`src/rtl/shift_pkg.sv`:
```
// Shared shifter definitions: operand width, shift-amount type and the
// signed-overflow predicate used by the left shifter's optional overflow flag.
package shift_pkg;

  localparam int SHIFT_W = 64;
  localparam int SHAMT_W = 6;

  typedef logic [SHAMT_W-1:0] shamt_t;

  typedef struct packed {
    logic               valid;
    logic [SHIFT_W-1:0] data;
  } stage_t;

  // A left shift by s loses sign information when d[63:63-s] are not all
  // equal; flipping against the sign bit turns that into a nonzero test.
  function automatic logic signed_ovf(input logic [SHIFT_W-1:0] d,
                                      input shamt_t             s);
    logic [SHIFT_W-1:0] diff;
    shamt_t             low;
    diff = d ^ {SHIFT_W{d[SHIFT_W-1]}};
    low  = shamt_t'(SHIFT_W-1) - s;
    return (diff >> low) != '0;
  endfunction

endpackage

```
`src/rtl/sll_64b_pipe_if.sv`:
```
// Operand/result bundle for the pipelined 64-bit left shifter.
// ovf_o exists only when SLL_64B_OVF_EN is defined.
interface sll_64b_pipe_if;
  import shift_pkg::*;

  logic               init_i;
  logic               arith_i;
  logic [SHIFT_W-1:0] shift_i;
  logic [SHIFT_W-1:0] data_i;
  logic               done_o;
  logic [SHIFT_W-1:0] data_o;
`ifdef SLL_64B_OVF_EN
  logic               ovf_o;
`endif

  modport master (
    output init_i, arith_i, shift_i, data_i,
    input  done_o, data_o
`ifdef SLL_64B_OVF_EN
    , ovf_o
`endif
  );

  modport slave (
    input  init_i, arith_i, shift_i, data_i,
    output done_o, data_o
`ifdef SLL_64B_OVF_EN
    , ovf_o
`endif
  );

endinterface

```
`src/rtl/onehot2bin_64b.sv`:
```
// One-hot to binary encoder; highest set bit wins, all-zero input gives 0.
module onehot2bin_64b
  import shift_pkg::*;
(
  input  logic [SHIFT_W-1:0] onehot_i,
  output shamt_t             bin_o
);

  always_comb begin
    bin_o = '0;
    for (int k = 0; k < SHIFT_W; k++) begin
      if (onehot_i[k]) bin_o = shamt_t'(k);
    end
  end

endmodule

```
`src/rtl/sll_64b_pipe.sv`:
```
// Three-stage 64-bit logical left shifter (16/4/1 granularity per stage).
// Define SLL_64B_OVF_EN to add the signed-overflow flag ovf_o.
module sll_64b_pipe
  import shift_pkg::*;
#(
  parameter bit CLR_OUT = 1'b1
) (
  input  logic           clk_i,
  input  logic           rst_i,
  sll_64b_pipe_if.slave  bus
);

  shamt_t             shamt;
  stage_t             st1_q;
  stage_t             st2_q;
  logic [3:0]         s1_q;
  logic [1:0]         s2_q;
  logic               done_q;
  logic [SHIFT_W-1:0] data_q;

  onehot2bin_64b u_enc (
    .onehot_i (bus.shift_i),
    .bin_o    (shamt)
  );

  always_ff @(posedge clk_i) begin
    if (rst_i) begin
      st1_q  <= '0;
      st2_q  <= '0;
      s1_q   <= '0;
      s2_q   <= '0;
      done_q <= 1'b0;
      data_q <= '0;
    end else begin
      st1_q.valid <= bus.init_i;
      if (bus.init_i) begin
        st1_q.data <= bus.data_i << {shamt[5:4], 4'b0000};
        s1_q       <= shamt[3:0];
      end
      st2_q.valid <= st1_q.valid;
      st2_q.data  <= st1_q.data << {s1_q[3:2], 2'b00};
      s2_q        <= s1_q[1:0];
      done_q      <= st2_q.valid;
      // Result only lives for its done cycle unless the output is asked to hold.
      if (st2_q.valid)  data_q <= st2_q.data << s2_q;
      else if (CLR_OUT) data_q <= '0;
    end
  end

  assign bus.done_o = done_q;
  assign bus.data_o = data_q;

`ifdef SLL_64B_OVF_EN
  logic ovf1_q;
  logic ovf2_q;
  logic ovf_q;

  always_ff @(posedge clk_i) begin
    if (rst_i) begin
      ovf1_q <= 1'b0;
      ovf2_q <= 1'b0;
      ovf_q  <= 1'b0;
    end else begin
      if (bus.init_i) ovf1_q <= bus.arith_i & signed_ovf(bus.data_i, shamt);
      ovf2_q <= ovf1_q;
      ovf_q  <= st2_q.valid & ovf2_q;
    end
  end

  assign bus.ovf_o = ovf_q;
`else
  logic unused_arith;
  assign unused_arith = bus.arith_i;
`endif

endmodule

```
`src/flat_wrapper.sv`:
```
// flat-port wrapper written by rule: the top's interface ports become plain ports
module sll_64b_pipe_flat import shift_pkg::*;
#(
  parameter bit CLR_OUT = 1'b1
)
  (clk_i, rst_i, bus_init_i, bus_arith_i, bus_shift_i, bus_data_i, bus_done_o, bus_data_o);
  sll_64b_pipe_if bus_i ();
  input  logic clk_i;
  input  logic rst_i;
  input wire logic [$bits(bus_i.init_i)-1:0] bus_init_i;
  input wire logic [$bits(bus_i.arith_i)-1:0] bus_arith_i;
  input wire logic [$bits(bus_i.shift_i)-1:0] bus_shift_i;
  input wire logic [$bits(bus_i.data_i)-1:0] bus_data_i;
  output wire logic [$bits(bus_i.done_o)-1:0] bus_done_o;
  output wire logic [$bits(bus_i.data_o)-1:0] bus_data_o;
  assign bus_i.init_i = bus_init_i;
  assign bus_i.arith_i = bus_arith_i;
  assign bus_i.shift_i = bus_shift_i;
  assign bus_i.data_i = bus_data_i;
  assign bus_done_o = bus_i.done_o;
  assign bus_data_o = bus_i.data_o;
  sll_64b_pipe #(.CLR_OUT(CLR_OUT)) u_core (.clk_i(clk_i), .rst_i(rst_i), .bus(bus_i));
endmodule
```
`config.mk`:
```
export PLATFORM = asap7
export DESIGN_NAME = sll_64b_pipe_flat
export DESIGN_NICKNAME = d
export VERILOG_FILES = /design/src/rtl/shift_pkg.sv /design/src/rtl/sll_64b_pipe_if.sv /design/src/rtl/onehot2bin_64b.sv /design/src/rtl/sll_64b_pipe.sv /design/src/flat_wrapper.sv
export SDC_FILE = /design/constraint.sdc
export NUM_CORES = 1
export LEC_CHECK = 0
export ABC_AREA = 1
export BUFFER_PORTS_ARGS = -buffer_cell BUFx2_ASAP7_75t_R
export CORE_ASPECT_RATIO = 1.2
export CORE_UTILIZATION = 50
export CORNER = WC
export CTS_BUF_LIST = BUFx8_ASAP7_75t_R
export CTS_CLUSTER_SIZE = 20
export DETAILED_ROUTE_END_ITERATION = 6
export PLACE_DENSITY = 0.7
export REMOVE_ABC_BUFFERS = 1
export SKIP_CTS_REPAIR_TIMING = 1
export SYNTH_ARGS = -nofsm -noshare
export SYNTH_HDL_FRONTEND = slang
export SYNTH_SLANG_ARGS = --single-unit
```
`constraint.sdc`:
```
# times in ps, capacitances in fF
create_clock -name clk_i -period 816 [get_ports clk_i]
set_input_delay 163.2 -clock clk_i [delete_from_list [all_inputs] [get_ports clk_i]]
set_output_delay 163.2 -clock clk_i [all_outputs]
set_load 2 [all_outputs]
```
==> run metrics, run 1 <==
Routed Antenna Nets 0; Worst Setup SP bus_shift_i[6]; Worst-Margin Slew 273 ps; max-cap viol count 0; YS warnings 1; GRT Residual Overflow 0; clock sinks 201; synth top area cells DFFHQNx1 (38%), AO22x1 (10%), AO21x1 (9.0%); Cell Rows 71; Die X 18.0 um; area grow syn2layout 10.5%; Final WS setup 143 ps; async set-reset flop share out of synthesis 0%; top-count cell post-synth DFFHQNx1; Final min period 673 ps; Slowest cell on crit path OR3x1; CTS tree built; Pre-antenna DRT Iters 4; crit-path cells BUFx2 > OR2x6 > NOR2x2 > OAI21x1 > AND3x1 > OR3x1 > AO21x1 > AOI21x1 > OR3x1 > AOI211x1 > OR3x1 > NAND2x1 > AOI211x1 > OAI21x1 > AO21x1 > NAND2x1 > AO21x1 > AOI21x1 > OAI21x1 > AOI211x1 > OAI21x1 > NAND2x1 > OA21x2; Setup crit end kind flip-flop; fin crit share 82.5%; Worst Path Class, Setup in -> reg; sequential-to-total area share from yosys stat 38.0%; WP buf/inv 1; most frequent cells after synthesis DFFHQNx1 (201), INVx1 (196), AO21x1 (159); status finished clean; total CTS buffers 23; cell mode on critical path OAI21x1; Avg Cell Area, Syn 0.119 um2; number of global-route vias before repair 9954; Mapped Area 154 um2; dpl hpwl 2350 um; Ant. Diodes 0; Total Routed Length 3020 um; Via density 6.83; H-tree Lvls 1; Initial Utilization 50.4%; fmax 1490 MHz; Hold Crit Class reg -> reg; biggest cell delay along the critical path 49 ps; routed vias 10732; buffer levels on the longest clock path 3; Post-Layout Cell Count 1571; die height 21.3 um; Root Buffer Master BUFx8; worst slack, placed 18.2 ps; core area 306 um2; Yosys top cell area share 38.0%; Avg WL per Cell 1.92 um; final core occ 55.7%; adder and majority gate portion of the synthesized area 0%; Critical R2R Launch u_core.s1_q[2]; IO Pins 197; GRT Total Usage 9.26%; largest net degree at the start of global routing 65; Compound-Gate Fraction of Synth Area 32.6%; CP arrival 766 ps; RePlAce Congestion 0.552; placed cell count 1531; max-slew violation count 0; hold slack final 72.7 ps; dominant cell type by area after synthesis DFFHQNx1; nets@finish 1546; dpl cell area 165 um2; RSZ-0062 raised after global routing false; synthesized instance count 1300; first-pass GRT wire length 4720 um; final setup vio count 0; headroom to the max-slew limit 14.8%; post-synthesis simple-gate area fraction 18.2%; worst endpoint required time 909 ps; Port Buf Inserts 194; final instance area 171 um2; FF/Latch Area 58.7 um2; ratio of cells with drive above 1 in the final layout 29.1%; Iter 0 DRT Violations 190; DRC 0; Worst Clk Skew 7.62 ps; ys flop type DFFHQNx1; flops & latches, synth 201; cell leakage power 2150 nW; crit-path max FO 2; Unique masters post-synth 24; power per cell area 2650 mW/mm2; die footprint 383 um2; clock latency on the worst-skew pair 115 ps; delay-heaviest family, CP compound AO/OA/AOI/OAI gates; VDD IR max 0.00198 V; main combinational cell family by area after synthesis compound AO/OA/AOI/OAI gates; clk slew on worst S/H paths 23 ps; xor/xnor share of the synthesized area 0%; fillcell total 1719; multi-input logic area 78.4 um2; CP startpoint kind input port; HP Start u_core.st1_q[64]; Final Hold Vio Count 0
[flip-flops by register name (all words and copies together) (netlist names)]
name,flops
u_core.s1_q,4
u_core.st1_q,65
u_core.bus.data_o,64
u_core.st2_q,65
u_core.bus.done_o,1
u_core.s2_q,2
[cell families after synthesis]
logic type	after synthesis
AO/OA/AOI/OAI	464
flip-flops	201
AND/OR/NAND/NOR	317
buffers and inverters	318
[routing by layer]
metal  part of all wire, %  track usage [%]  wire (um)  vias to the layer above
M5                     3.9             2.59        118                        0
M7                       0                0          0                        -
M3                      49             19.4       1480                      525
M4                      11             3.66        320                      121
M6                       0                0          0                        0
M2                      36             19.4       1090                     5527
M1                       -                -          -                     4559
[final cells by class]
type,count,share of cell area (%)
repair buffers,209,9.07
clock inverters,14,0.419
inverters,198,5.14
well taps,142,2.43
clock buffers,26,2.67
flip-flops and latches,201,34.4
multi-input cells,781,45.9
[power breakdown]
| part | leakage [nW] | switching (mW) | internal [mW] |
|---|---|---|---|
| logic | 1540 | 0.0256 | 0.0212 |
| registers | 517 | 0.00448 | 0.235 |
| clock network | 93.2 | 0.0768 | 0.0872 |
| total | 2150 | 0.107 | 0.343 |
[metrics by stage]
stage / total power, mW / TNS [ps]
2_1_floorplan: 0.280 / -20824
3_3_place_gp: 0.295 / 0
3_5_place_dp: 0.296 / 0
4_1_cts: 0.454 / 0
5_1_grt: 0.464 / 0
6_report: 0.452 / 0
[path summary, 6_finish.rpt]
path / endpoint / slack, ps / cells after the start
setup reg to reg: u_core.st2_q[33] / 281 / 4
hold / removal: u_core.st2_q[64] / 73 / 1
setup / recovery: u_core.s1_q[1] / 143 / 23
hold reg to reg: u_core.st2_q[64] / 73 / 1
[worst reg2reg max path, stage by stage, from the launching register on]
cell      delay, ps
DFFHQNx3        194
INVx2           178
NOR2x1           55
AO21x1           48
AO22x1           49
[cell usage in the layout, fill, tap and decap left out, drive strengths merged, types with 30 or more instances in the layout]
cell	netlist	final
NOR2	117	117
AO22	119	119
BUF	120	235
AOI21	30	30
NAND2	82	82
INV	198	212
OA21	76	76
DFFHQN	201	201
AO21	159	159
AND2	54	54
AND3	44	44
(Power assumes the default switching activity.)
==> inputs of run 2 (changes only) <==
Settings changed: PLACE_DENSITY 0.7 to 0.73.
Clock period 816 ps to 590 ps, I/O delays scaled along.
==> run metrics, run 2 (synthesized netlist as in run 1, its figures left out) <==
status finished, violations left (was finished clean); violated checks setup timing; area grow syn2layout 12.6% (was 10.5%); total CTS buffers 23 (unchanged); Seq pwr share 51.8% (was 53.0%); first-pass GRT wire length 4860 um (was 4720 um); FF/Latch Area 58.7 um2 (unchanged); reg2reg path depth 4 (unchanged); HP Start bus_shift_i[63] (was u_core.st1_q[64]); power per cell area 3650 mW/mm2 (was 2650 mW/mm2); routed vias 10874 (was 10732); WHS Endpoint u_core.s1_q[0] (was u_core.st2_q[64]); final setup vio count 2 (was 0); clock sinks 201 (unchanged); DRC 0 (unchanged); Worst Path Class, Setup in -> reg (unchanged); cell leakage power 2230 nW (was 2150 nW); NetSw 0.148 mW (was 0.107 mW); Iter 0 DRT Violations 239 (was 190); RSZ-0062 raised after global routing true (was false); Final min period 617 ps; Via density 6.81 (was 6.83); fin crit share 105%; CP arrival 710 ps (was 766 ps); Final WS setup -26.6 ps (was 143 ps); Hold Path Depth 3 (was 1); Final Hold Vio Count 0 (unchanged); number of global-route vias before repair 10310 (was 9954); internal power 0.484 mW (was 0.343 mW); crit-path cells BUFx12f > OR2x6 > NOR2x2 > OAI21x1 > AND3x1 > OR3x1 > AO21x1 > AOI21x1 > OR3x1 > AOI211x1 > OR3x1 > NAND2x1 > AOI211x1 > OAI21x1 > AO21x1 > NAND2x1 > AO21x1 > AOI21x1 > OAI21x1 > AOI211x1 > OAI21x1 > NAND2x1 > OA21x2 (was BUFx2 > OR2x6 > NOR2x2 > OAI21x1 > AND3x1 > OR3x1 > AO21x1 > AOI21x1 > OR3x1 > AOI211x1 > OR3x1 > NAND2x1 > AOI211x1 > OAI21x1 > AO21x1 > NAND2x1 > AO21x1 > AOI21x1 > OAI21x1 > AOI211x1 > OAI21x1 > NAND2x1 > OA21x2); worst reg2reg path endpoint u_core.st2_q[17] (was u_core.st2_q[33]); Root Buffer Master BUFx8 (unchanged); cell mode on critical path OAI21x1 (unchanged); die footprint 383 um2 (unchanged); R2R Setup Slk 167 ps (was 281 ps); Pre-antenna DRT Iters 4 (unchanged); Ant. Diodes 0 (unchanged); Slowest cell on crit path OR3x1 (unchanged); nets@finish 1572 (was 1546); Initial Utilization 50.4% (unchanged); max-slew violation count 0 (unchanged); Critical R2R Launch u_core.s1_q[2] (unchanged); max-cap viol count 0 (unchanged); Avg WL per Cell 1.92 um (about the same); Total Routed Length 3060 um (was 3020 um); biggest cell delay along the critical path 49 ps (about the same); Cell Rows 71 (unchanged); RePlAce Congestion 0.554 (was 0.552); placed cell count 1557 (was 1531); Post-Layout Cell Count 1596 (was 1571); clk slew on worst S/H paths 24 ps (was 23 ps); Setup crit end kind flip-flop (unchanged); crit-path max FO 2 (unchanged); clock power share 37.0% (was 36.3%); Worst-Margin Slew 313 ps (was 273 ps); worst endpoint required time 683 ps (was 909 ps); Port Buf Inserts 194 (unchanged); Sw Ratio 23.4% (was 23.6%); Worst Clk Skew 9.11 ps (was 7.62 ps); multi-input logic area 78.4 um2 (unchanged); Hold Crit Class in -> reg (was reg -> reg); CTS tree built (unchanged); most common cell after layout, fill and taps aside BUFx2 (unchanged); GRT Total Usage 9.46% (was 9.26%); die height 21.3 um (unchanged); Routed Antenna Nets 0 (unchanged); H-tree Lvls 1 (unchanged); Die X 18.0 um (unchanged); most frequent cells in the layout BUFx2 (211), DFFHQNx1 (199), INVx1 (198) (was BUFx2 (204), INVx1 (201), DFFHQNx1 (199)); ratio of cells with drive above 1 in the final layout 30.5% (was 29.1%); IO Pins 197 (unchanged); GRT Residual Overflow 0 (unchanged); VDD IR max 0.00203 V (was 0.00198 V); buffer levels on the longest clock path 3 (unchanged); CP startpoint kind input port (unchanged); core area 306 um2 (unchanged); fmax 1620 MHz; fillcell total 1707 (was 1719); largest net degree at the start of global routing 96 (was 65); Logic pwr share 11.1% (was 10.7%); clock latency on the worst-skew pair 117 ps (was 115 ps); hold slack final 38.7 ps (was 72.7 ps); headroom to the max-slew limit 2.28% (was 14.8%); dpl hpwl 2420 um (was 2350 um)
==> run 2: cell count changes in the layout (fill, tap and decap cells not counted), sizes merged <==
cell,previous run,this run
BUF,235,263
INV,212,209
==> run 2: final cells by class <==
| cell class | instances | share of cell area [%] |
|---|---|---|
| Timing Repair Buffer | 235 | 10.6 |
| Inverter | 198 | 5.06 |
| Multi-Input combinational cell | 781 | 45.1 |
| Tap cell | 142 | 2.38 |
| Clock inverter | 11 | 0.352 |
| Clock buffer | 28 | 2.82 |
| Sequential cell | 201 | 33.7 |
==> run 2: stage by stage <==
step / total power [mW] / cell area [um2] / TNS [ps] / setup slack [ps] / utilization [%]
after global routing: 0.651 / 174 / -106 / -53.7 / 56.7
after global placement: 0.409 / 168 / -286 / -152 / 54.9
after floorplan: 0.387 / 146 / -56665 / -568 / -
after detailed placement: 0.410 / 168 / -302 / -162 / 54.9
final: 0.635 / 174 / -52.1 / -26.6 / 56.7
after CTS: 0.637 / 174 / -54.6 / -39.1 / 56.7
==> run 2: per-layer routing <==
| layer | global-route usage, % | part of all wire, % | routed length (um) |
|---|---|---|---|
| M2 | 19.9 | 36 | 1100 |
| M3 | 20.3 | 51 | 1560 |
| M4 | 3.14 | 9.4 | 287 |
| M5 | 2.53 | 3.9 | 119 |
| M6 | 0 | 0 | 0 |
| M7 | 0 | 0 | 0 |
==> run 2: worst max-delay path: cells and delay by family <==
kind            cells  cell delay, ps
compound gates     13             321
buf+inv             1              19
simple gates        9             249
==> run 2: power by group through the flow <==
stage	clock [mW]	sequential [mW]	combinational, mW
after floorplan	0	0.344	0.0423
after global placement	0	0.340	0.0695
after detailed placement	0	0.340	0.0703
after CTS	0.238	0.329	0.0704
after global routing	0.247	0.329	0.0746
final	0.235	0.329	0.0707
==> run 2: how the worst max path moves through the flow <==
| stage | depth (start not counted) | start | endpoint | slack [ps] |
|---|---|---|---|---|
| 2_1_floorplan | 3 | u_core.s1_q[2] | u_core.st2_q[59] | -568 |
| 3_3_place_gp | 23 | bus_shift_i[6] | u_core.s1_q[1] | -152 |
| 3_5_place_dp | 23 | bus_shift_i[6] | u_core.s1_q[1] | -162 |
| 4_1_cts | 23 | bus_shift_i[6] | u_core.s1_q[1] | -39 |
| 5_1_grt | 23 | bus_shift_i[6] | u_core.s1_q[1] | -54 |
| 6_report | 23 | bus_shift_i[6] | u_core.s1_q[1] | -27 |
==> inputs of run 3 (changes only) <==
Settings changed: SETUP_SLACK_MARGIN from default to 15.0, SLEW_MARGIN from default to 10.
==> run metrics, run 3 (synthesized netlist as in run 1, its figures left out) <==
most common cell after layout, fill and taps aside BUFx2 (unchanged); status finished, violations left (unchanged); IO Pins 197 (unchanged); clk slew on worst S/H paths 24 ps (about the same); largest net degree at the start of global routing 96 (unchanged); GRT Total Usage 9.46% (unchanged); worst endpoint required time 682 ps (was 683 ps); dpl cell area 168 um2 (unchanged); H-tree Lvls 1 (unchanged); final instance area 174 um2 (about the same); Die X 18.0 um (unchanged); buffer levels on the longest clock path 3 (unchanged); Cell Rows 71 (unchanged); Worst-Margin Slew 306 ps (was 313 ps); routed vias 10886 (was 10874); final setup vio count 2 (unchanged); Routed Antenna Nets 0 (unchanged); M2 WL 1100 um (about the same); Via density 6.81 (about the same); placed cell count 1557 (unchanged); R2R Setup Slk 170 ps (was 167 ps); Pre-antenna DRT Iters 4 (unchanged); Iter 0 DRT Violations 277 (was 239); M3 wire length 1550 um (was 1560 um); clock latency on the worst-skew pair 117 ps (about the same); CTS tree built (unchanged); Ant. Diodes 0 (unchanged); Worst Setup SP bus_shift_i[6] (unchanged); area grow syn2layout 12.9% (was 12.6%); dpl hpwl 2420 um (unchanged); worst slack, placed -162 ps (unchanged); ratio of cells with drive above 1 in the final layout 30.6% (was 30.5%); fmax 1620 MHz (about the same); Initial Utilization 50.4% (unchanged); HP Start bus_shift_i[63] (unchanged); WHS Endpoint u_core.s1_q[0] (unchanged); VDD IR max 0.00204 V (was 0.00203 V); Total Routed Length 3060 um (about the same); fin crit share 105% (about the same); Hold Path Depth 3 (unchanged); crit-path max FO 2 (unchanged); Setup crit end kind flip-flop (unchanged); max-cap viol count 0 (unchanged); nets@finish 1574 (was 1572); Port Buf Inserts 194 (unchanged); Final WS setup -27.4 ps (was -26.6 ps); first-pass GRT wire length 4860 um (unchanged); Root Buffer Master BUFx8 (unchanged); FF/Latch Area 58.7 um2 (unchanged); die footprint 383 um2 (unchanged); RSZ-0062 raised after global routing true (unchanged); Critical R2R Launch u_core.s1_q[2] (unchanged); reg2reg path depth 4 (unchanged); clock sinks 201 (unchanged); multi-input logic area 78.4 um2 (unchanged); GRT Residual Overflow 0 (unchanged); core area 306 um2 (unchanged); power per cell area 3650 mW/mm2 (about the same); Final Hold Vio Count 0 (unchanged); M4 routed WL 297 um (was 287 um); total CTS buffers 23 (unchanged); most frequent cells in the layout BUFx2 (211), DFFHQNx1 (199), INVx1 (198) (unchanged); CP startpoint kind input port (unchanged); Worst Clk Skew 9.41 ps (was 9.11 ps); CP arrival 709 ps (was 710 ps); Post-Layout Cell Count 1598 (was 1596); DRC 0 (unchanged); fillcell total 1704 (was 1707); Avg WL per Cell 1.91 um (was 1.92 um); headroom to the max-slew limit 4.42% (was 2.28%); hold slack final 39.9 ps (was 38.7 ps); worst reg2reg path endpoint u_core.st2_q[17] (unchanged); Worst Path Class, Setup in -> reg (unchanged); number of global-route vias before repair 10310 (unchanged); max-slew violation count 0 (unchanged); cell leakage power 2260 nW (was 2230 nW); violated checks setup timing (unchanged); die height 21.3 um (unchanged); RePlAce Congestion 0.554 (unchanged); total power 0.636 mW (was 0.635 mW); Final min period 617 ps (about the same); Hold Crit Class in -> reg (unchanged)
[run 3: worst max-delay path by stage]
stage                       end  slack [ps]
2_1_floorplan  u_core.st2_q[59]        -568
3_3_place_gp     u_core.s1_q[1]        -152
3_5_place_dp     u_core.s1_q[1]        -162
4_1_cts          u_core.s1_q[1]         -39
5_1_grt          u_core.s1_q[1]         -54
6_report         u_core.s1_q[1]         -27
[run 3: worst max-delay path, stage by stage]
cell and delay [ps]:
BUFx12f 20, OR2x6 40, NOR2x2 18, OAI21x1 17, AND3x1 24, OR3x1 42
AO21x1 35, AOI21x1 18, OR3x1 26, AOI211x1 23, OR3x1 49, NAND2x1 19
AOI211x1 28, OAI21x1 21, AO21x1 32, NAND2x1 13, AO21x1 33, AOI21x1 20
OAI21x1 17, AOI211x1 26, OAI21x1 19, NAND2x1 17, OA21x2 32
[run 3: cell type report]
type	count	area share [%]
Multi-Input combinational cell	781	44.9
Sequential cell	201	33.7
Timing Repair Buffer	237	10.8
Inverter	198	5.04
Clock buffer	28	2.81
Tap cell	142	2.37
Clock inverter	11	0.351
[run 3: per-stage QoR]
| stage | TNS (ps) | util [%] |
|---|---|---|
| 3_3_place_gp | -286 | 54.9 |
| 4_1_cts | -54.6 | 56.7 |
| 3_5_place_dp | -302 | 54.9 |
| 5_1_grt | -106 | 56.9 |
| 2_1_floorplan | -56665 | - |
| 6_report | -53.7 | 56.9 |
[run 3: layer usage]
layer	track usage (%)	vias up	share of wire [%]
M6	0	0	0
M5	2.53	0	3.8
M2	19.9	5639	36
M1	-	4614	-
M4	3.14	108	9.7
M7	0	-	0
M3	20.3	525	51
[run 3: power by group]
group	switching [mW]	internal, mW
combinational	0.0381	0.0313
sequential	0.00422	0.324
clock	0.106	0.129
